**src/rtl/alu_nibble_sequencer_if.sv**
```systemverilog
// alu_nibble_sequencer_if
// Request/result bus of the nibble-serial ALU sequencer.
//   start       : operation request (requester -> sequencer)
//   A, B        : WIDTH-bit operands
//   S           : 4-bit function select
//   M_inverse   : 1 = arithmetic, 0 = logic
//   Ci_inverse  : carry-in into bit 0 (1 = carry)
//   busy        : sequencer is in RUN or DONE
//   done        : one-cycle completion pulse, F/Co valid from this cycle
//   F           : WIDTH-bit result
//   Co          : carry out of the MSB nibble
// The requester side uses the master modport, the sequencer the slave modport.
interface alu_nibble_sequencer_if #(
  parameter int WIDTH = 16
);
  logic             start;
  logic [WIDTH-1:0] A;
  logic [WIDTH-1:0] B;
  logic [3:0]       S;
  logic             M_inverse;
  logic             Ci_inverse;
  logic             busy;
  logic             done;
  logic [WIDTH-1:0] F;
  logic             Co;

  modport master (
    output start, A, B, S, M_inverse, Ci_inverse,
    input  busy, done, F, Co
  );

  modport slave (
    input  start, A, B, S, M_inverse, Ci_inverse,
    output busy, done, F, Co
  );
endinterface

```
**src/rtl/alu_nibble_sequencer.sv**
```systemverilog
// alu_nibble_sequencer
// Drives an external 4-bit carry-lookahead slice one operand nibble per cycle
// so that a single slice performs WIDTH-bit add, subtract and logic operations
// over WIDTH/4 cycles. The carry between nibbles is held in a register.
// Ports:
//   clk              : clock, rising edge
//   rst_n            : asynchronous active-low reset
//   bus              : request/result bus (slave modport)
//   la_p_o, la_g_o   : propagate/generate of the current nibble
//   la_Ci_inverse_o  : carry-in of the current nibble
//   la_M_inverse_o   : latched arithmetic/logic mode
//   la_o_i           : active-low lookahead carries returned by the slice
module alu_nibble_sequencer #(
  parameter int WIDTH = 16
) (
  input  logic                  clk,
  input  logic                  rst_n,
  alu_nibble_sequencer_if.slave bus,
  output logic [3:0]            la_p_o,
  output logic [3:0]            la_g_o,
  output logic                  la_Ci_inverse_o,
  output logic                  la_M_inverse_o,
  input  logic [3:0]            la_o_i
);

  localparam int NIB  = WIDTH / 4;
  localparam int IDXW = (NIB > 1) ? $clog2(NIB) : 1;

  typedef enum logic [1:0] {
    IDLE = 2'd0,
    RUN  = 2'd1,
    DONE = 2'd2
  } state_e;

  state_e            state_q, state_d;
  logic [IDXW-1:0]   idx_q, idx_d;
  logic [WIDTH-1:0]  a_q, a_d;
  logic [WIDTH-1:0]  b_q, b_d;
  logic [3:0]        s_q, s_d;
  logic              m_q, m_d;
  logic              c_q, c_d;
  logic [WIDTH-1:0]  f_q, f_d;
  logic              co_q, co_d;

  logic [IDXW+1:0]   nibShift;
  logic [WIDTH-1:0]  aShifted;
  logic [WIDTH-1:0]  bShifted;
  logic [3:0]        aNib;
  logic [3:0]        bNib;
  logic [3:0]        pNib;
  logic [3:0]        gNib;
  logic [3:0]        hNib;
  logic [3:0]        bitCarry;
  logic              nibCarryOut;
  logic [WIDTH-1:0]  fMerged;
  logic              lastNib;

  // Select the current operand nibble by shifting it down to bit 0.
  assign nibShift = {idx_q, 2'b00};
  assign aShifted = a_q >> nibShift;
  assign bShifted = b_q >> nibShift;
  assign aNib     = aShifted[3:0];
  assign bNib     = bShifted[3:0];

  assign pNib = aNib | (bNib & {4{s_q[0]}}) | (~bNib & {4{s_q[1]}});
  assign gNib = (aNib & ~bNib & {4{s_q[2]}}) | (aNib & bNib & {4{s_q[3]}});
  assign hNib = pNib & ~gNib;

  // Bit carries come back active-low from the slice; logic mode forces them
  // to 0 regardless of what the slice reports.
  assign bitCarry    = {~la_o_i[2:0] & {3{m_q}}, c_q & m_q};
  assign nibCarryOut = m_q & (~la_o_i[3] | (&pNib & c_q));

  // Replace only the current nibble of the result register.
  assign fMerged = (f_q & ~(WIDTH'(4'hF) << nibShift))
                 | (WIDTH'(hNib ^ bitCarry) << nibShift);

  assign lastNib = (idx_q == IDXW'(NIB - 1));

  assign la_p_o          = pNib;
  assign la_g_o          = gNib;
  assign la_Ci_inverse_o = c_q;
  assign la_M_inverse_o  = m_q;

  assign bus.busy = (state_q != IDLE);
  assign bus.done = (state_q == DONE);
  assign bus.F    = f_q;
  assign bus.Co   = co_q;

  always_ff @(posedge clk or negedge rst_n) begin
    if (!rst_n) begin
      state_q <= IDLE;
      idx_q   <= '0;
      a_q     <= '0;
      b_q     <= '0;
      s_q     <= '0;
      m_q     <= 1'b0;
      c_q     <= 1'b0;
      f_q     <= '0;
      co_q    <= 1'b0;
    end else begin
      state_q <= state_d;
      idx_q   <= idx_d;
      a_q     <= a_d;
      b_q     <= b_d;
      s_q     <= s_d;
      m_q     <= m_d;
      c_q     <= c_d;
      f_q     <= f_d;
      co_q    <= co_d;
    end
  end

  // Next-state logic: accept in IDLE, one nibble per RUN cycle, one DONE cycle.
  always_comb begin
    state_d = state_q;
    idx_d   = idx_q;
    a_d     = a_q;
    b_d     = b_q;
    s_d     = s_q;
    m_d     = m_q;
    c_d     = c_q;
    f_d     = f_q;
    co_d    = co_q;
    unique case (state_q)
      IDLE: begin
        if (bus.start) begin
          a_d     = bus.A;
          b_d     = bus.B;
          s_d     = bus.S;
          m_d     = bus.M_inverse;
          c_d     = bus.Ci_inverse & bus.M_inverse;
          f_d     = '0;
          idx_d   = '0;
          state_d = RUN;
        end
      end
      RUN: begin
        f_d = fMerged;
        c_d = nibCarryOut;
        if (lastNib) begin
          co_d    = nibCarryOut;
          state_d = DONE;
        end else begin
          idx_d = idx_q + IDXW'(1);
        end
      end
      DONE: begin
        state_d = IDLE;
      end
      default: begin
        state_d = IDLE;
      end
    endcase
  end

endmodule

```
**src/flat_wrapper.sv**
```systemverilog
// flat-port wrapper written by rule: the top's interface ports become plain ports
module alu_nibble_sequencer_flat 
#(
  parameter int WIDTH = 16
)
  (clk, rst_n, la_p_o, la_g_o, la_Ci_inverse_o, la_M_inverse_o, la_o_i, bus_start, bus_A, bus_B, bus_S, bus_M_inverse, bus_Ci_inverse, bus_busy, bus_done, bus_F, bus_Co);
  alu_nibble_sequencer_if #(.WIDTH(WIDTH)) bus_i ();
  input  logic clk;
  input  logic rst_n;
  output logic [3:0] la_p_o;
  output logic [3:0] la_g_o;
  output logic la_Ci_inverse_o;
  output logic la_M_inverse_o;
  input  logic [3:0] la_o_i;
  input wire logic [$bits(bus_i.start)-1:0] bus_start;
  input wire logic [$bits(bus_i.A)-1:0] bus_A;
  input wire logic [$bits(bus_i.B)-1:0] bus_B;
  input wire logic [$bits(bus_i.S)-1:0] bus_S;
  input wire logic [$bits(bus_i.M_inverse)-1:0] bus_M_inverse;
  input wire logic [$bits(bus_i.Ci_inverse)-1:0] bus_Ci_inverse;
  output wire logic [$bits(bus_i.busy)-1:0] bus_busy;
  output wire logic [$bits(bus_i.done)-1:0] bus_done;
  output wire logic [$bits(bus_i.F)-1:0] bus_F;
  output wire logic [$bits(bus_i.Co)-1:0] bus_Co;
  assign bus_i.start = bus_start;
  assign bus_i.A = bus_A;
  assign bus_i.B = bus_B;
  assign bus_i.S = bus_S;
  assign bus_i.M_inverse = bus_M_inverse;
  assign bus_i.Ci_inverse = bus_Ci_inverse;
  assign bus_busy = bus_i.busy;
  assign bus_done = bus_i.done;
  assign bus_F = bus_i.F;
  assign bus_Co = bus_i.Co;
  alu_nibble_sequencer #(.WIDTH(WIDTH)) u_core (.clk(clk), .rst_n(rst_n), .bus(bus_i), .la_p_o(la_p_o), .la_g_o(la_g_o), .la_Ci_inverse_o(la_Ci_inverse_o), .la_M_inverse_o(la_M_inverse_o), .la_o_i(la_o_i));
endmodule
```
**config.mk**
```make
export PLATFORM = asap7
export DESIGN_NAME = alu_nibble_sequencer_flat
export DESIGN_NICKNAME = d
export VERILOG_FILES = /design/src/rtl/alu_nibble_sequencer_if.sv /design/src/rtl/alu_nibble_sequencer.sv /design/src/flat_wrapper.sv
export SDC_FILE = /design/constraint.sdc
export NUM_CORES = 1
export LEC_CHECK = 0
export BUFFER_PORTS_ARGS = -buffer_cell BUFx4_ASAP7_75t_R
export CAP_MARGIN = 20
export CORE_MARGIN = 1
export CORE_UTILIZATION = 51
export CORNER = TC
export CTS_CLUSTER_SIZE = 25
export DETAILED_ROUTE_END_ITERATION = 12
export PLACE_DENSITY = 0.85
export SYNTH_ARGS = -nofsm -noshare
export SYNTH_HDL_FRONTEND = slang
export SYNTH_SLANG_ARGS = --single-unit
```
**constraint.sdc**
```tcl
# times in ps, capacitances in fF
create_clock -name clk -period 460 [get_ports clk]
set_clock_uncertainty 20 [all_clocks]
set_input_delay 92 -clock clk [delete_from_list [all_inputs] [get_ports clk]]
set_output_delay 92 -clock clk [all_outputs]
set_load 1 [all_outputs]
```
==> flow_metrics.tcl <==
set metrics [dict create \
    dp_hpwl_um 857 \
    grt.overflow.total 0 \
    synth.avg_cell_area_um2 0.133 \
    worstReg2RegStart "u_core.idx_q[1]" \
    die_area_um2 151 \
    hold_viol_final 0 \
    root_buffer "BUFx2" \
    io_buffers 73 \
    track_usage 0.0917 \
    maxSlewHeadroom 0.475 \
    die_w_um 12.3 \
    post-route-period-util 0.979 \
    instances_no_fill 606 \
    cp_num_buf_inv 2 \
    core-area_um2 102 \
    die_y_um 12.3 \
    grt_pass1_vias 3882 \
    status "completed" \
    post-synth-top-count-cell "DFFASRHQNx1" \
    gp_congestion 0.567 \
    ff2ff_setup_slack_ps 100 \
    synth_warnings 1 \
    hp-class "in -> reg" \
    dp_cells 590 \
    diodes 0 \
    clockBufferDepth 2 \
    synth_area_leader_cell "DFFASRHQNx1" \
    min_period_ps 450 \
    drt_iter0_markers 130 \
    drc 0 \
    grt_max_degree 60 \
    fmax_mhz 2220 \
    postCtsHoldBufs 0 \
    num_rows 37 \
    cap_violations 0 \
    worstPathRequired_ps 348 \
    r2r-end "u_core.bus.F[12]" \
    vias_per_cell 7.03 \
    final_core_util 0.645 \
    routed_wl_um 1120 \
    drtAntennaViolNets 0 \
    cp-startpoint "u_core.idx_q[1]" \
    cts_resized 0 \
    syn_area_um2 53.9 \
    cp_max_fo 20 \
    max_stage_delay_ps 68 \
    drv_slew 0 \
    synth-seq-cells 59 \
    seq_area_frac_synth 0.415 \
    r2r_cells 8 \
    crit_arrival_ps 338 \
    ys.flop_type "DFFASRHQNx1" \
    powerDensity_nw_per_um2 16500 \
    critPathCapture "la_p_o[1]" \
    setup_viol 0 \
    grtUsagem3 0.185 \
    yosysUniqueCellTypes 30 \
    grt_pass1_wl_um 1810 \
    cp_top_family "compound AO/OA/AOI/OAI gates" \
    start_util 0.528 \
    synth_area_leaders "DFFASRHQNx1 42%, AO21x1 7.8%, NOR2x1 7.6%" \
    crit_chain "BUFx4f > NAND2x1 > OA211x2 > OR3x1 > AO21x1 > BUFx4" \
    rsz0062_at_grt "true" \
    nNetsFinal 572 \
    fill_cells 565 \
    grt_use_m4 0.0277 \
    cp_slowest_cell "DFFASRHQNx1" \
    grtUsagem2 0.203 \
    grt-busiest-layer "M2" \
    multi_input_area_um2 27.1 \
    clkLatencyLatePin_ps 64 \
    tightest_slew_ps 168 \
    p_leak_nw 46.7 \
    start_kind "flop" \
    cts_htree_levels 3 \
    ios 74 \
    postSynthCellCount 405 \
    drive_gt1_frac 0.288 \
    cts.clk_slew.worst_paths_ps 35 \
    vias 4258 \
    area_growth_syn_to_layout_pct 22.1 \
    cts_sinks 59 \
    wire_per_inst_um 1.84 \
    end_kind "primary output" \
    regArea_um2 22.4 \
    fin_setup_tns_ps 0 \
    synth_top_area_frac 0.415 \
    crit_type "reg -> out" \
    synth_commonest_cells "59 x DFFASRHQNx1, 48 x AO21x1, 47 x NOR2x1" \
    cts_buffers 9 \
    ir_drop_mv 6.92 \
    totalPowerFinal_mw 1.08 \
    synthArstFlopShare 1.00 \
    cts_tree "done" \
    drt_pass1_iterations 7 \
    postCtsSetupRepairBufs 0 \
    crit_cells 6 \
]
layer usage:
metal,routed length [um],up-vias
M4,122,53
M3,553,309
M2,391,2293
M5,48,0
M7,0,-
M1,-,1603
M6,0,0
worst min path at each step:
stage	from	end	slack, ps	cells past startpoint
after detailed placement	u_core.bus.F[4]	u_core.bus.F[4]	54	2
after floorplan	rst_n	u_core.a_q[0]	51	0
final	bus_S[0]	u_core.s_q[0]	30	2
after global routing	bus_A[15]	u_core.a_q[15]	25	2
after global placement	u_core.bus.Co	u_core.bus.Co	54	2
after CTS	bus_S[0]	u_core.s_q[0]	29	2
where the power goes:
group	internal (mW)	switching, mW
Sequential	0.234	0.0628
Combinational	0.308	0.366
Clock	0.0512	0.0612
placed cells by master (no fill, tap or decap):
cell type | Yosys | routed
INVx3 | 0 | 2
AO22x1 | 1 | 1
AO21x1 | 48 | 47
BUFx2 | 17 | 9
AND4x1 | 21 | 21
INVx1 | 40 | 40
OR5x1 | 6 | 6
AND5x1 | 12 | 12
NAND2x1 | 22 | 22
BUFx4f | 1 | 1
BUFx6f | 4 | 1
OR2x2 | 8 | 8
TIEHIx1 | 1 | 59
AND3x1 | 8 | 8
OAI21x1 | 19 | 19
NOR2x1 | 47 | 47
BUFx10 | 0 | 3
OA211x2 | 17 | 17
BUFx3 | 4 | 5
AO32x1 | 1 | 1
INVx5 | 0 | 2
AND2x2 | 23 | 23
OA21x2 | 7 | 7
OR3x1 | 23 | 23
INVx2 | 1 | 1
AOI211x1 | 2 | 2
AO21x2 | 0 | 1
NOR3x1 | 1 | 1
AOI21x1 | 3 | 3
NAND3x1 | 1 | 1
BUFx4 | 0 | 73
DFFASRHQNx1 | 59 | 59
OAI22x1 | 1 | 1
AO221x1 | 6 | 6
cell families (layout without fill, tap and decap cells):
kind of cell / count (synthesis) / in the layout / synth area share
AOI/OAI and AO/OA: 105 / 105 / 0.206
other: 1 / 59 / 0.000812
DFF: 59 / 59 / 0.415
and+or+nand+nor: 172 / 172 / 0.297
buffers and inverters: 68 / 137 / 0.0809
per-stage QoR:
step | hold WS, ps | area (um2) | setup WS [ps]
after floorplan | 50.8 | 56.4 | 115
after global placement | 53.7 | 64.1 | 90.7
after detailed placement | 53.8 | 64.1 | 86.3
after CTS | 28.6 | 65.8 | 10.3
after global routing | 24.5 | 65.8 | -0.911
final | 29.6 | 65.8 | 9.79
state kept, by name, summed over array words and instances (netlist names):
| register | cells |
|---|---|
| u_core.state_q | 2 |
| u_core.la_M_inverse_o | 1 |
| u_core.a_q | 16 |
| u_core.b_q | 16 |
| u_core.bus.Co | 1 |
| u_core.bus.F | 16 |
| u_core.idx_q | 2 |
| u_core.la_Ci_inverse_o | 1 |
| u_core.s_q | 4 |
area by class of cell:
| class | count | share of cell area |
|---|---|---|
| clock inverter | 4 | 0.00532 |
| sequential | 59 | 0.340 |
| tap | 74 | 0.0328 |
| timing repair buffer | 80 | 0.124 |
| multi-input combinational | 277 | 0.412 |
| inverter | 41 | 0.0275 |
| clock buffer | 12 | 0.0193 |
| tie | 59 | 0.0392 |
No activity file was read; power rests on OpenSTA's default activity.
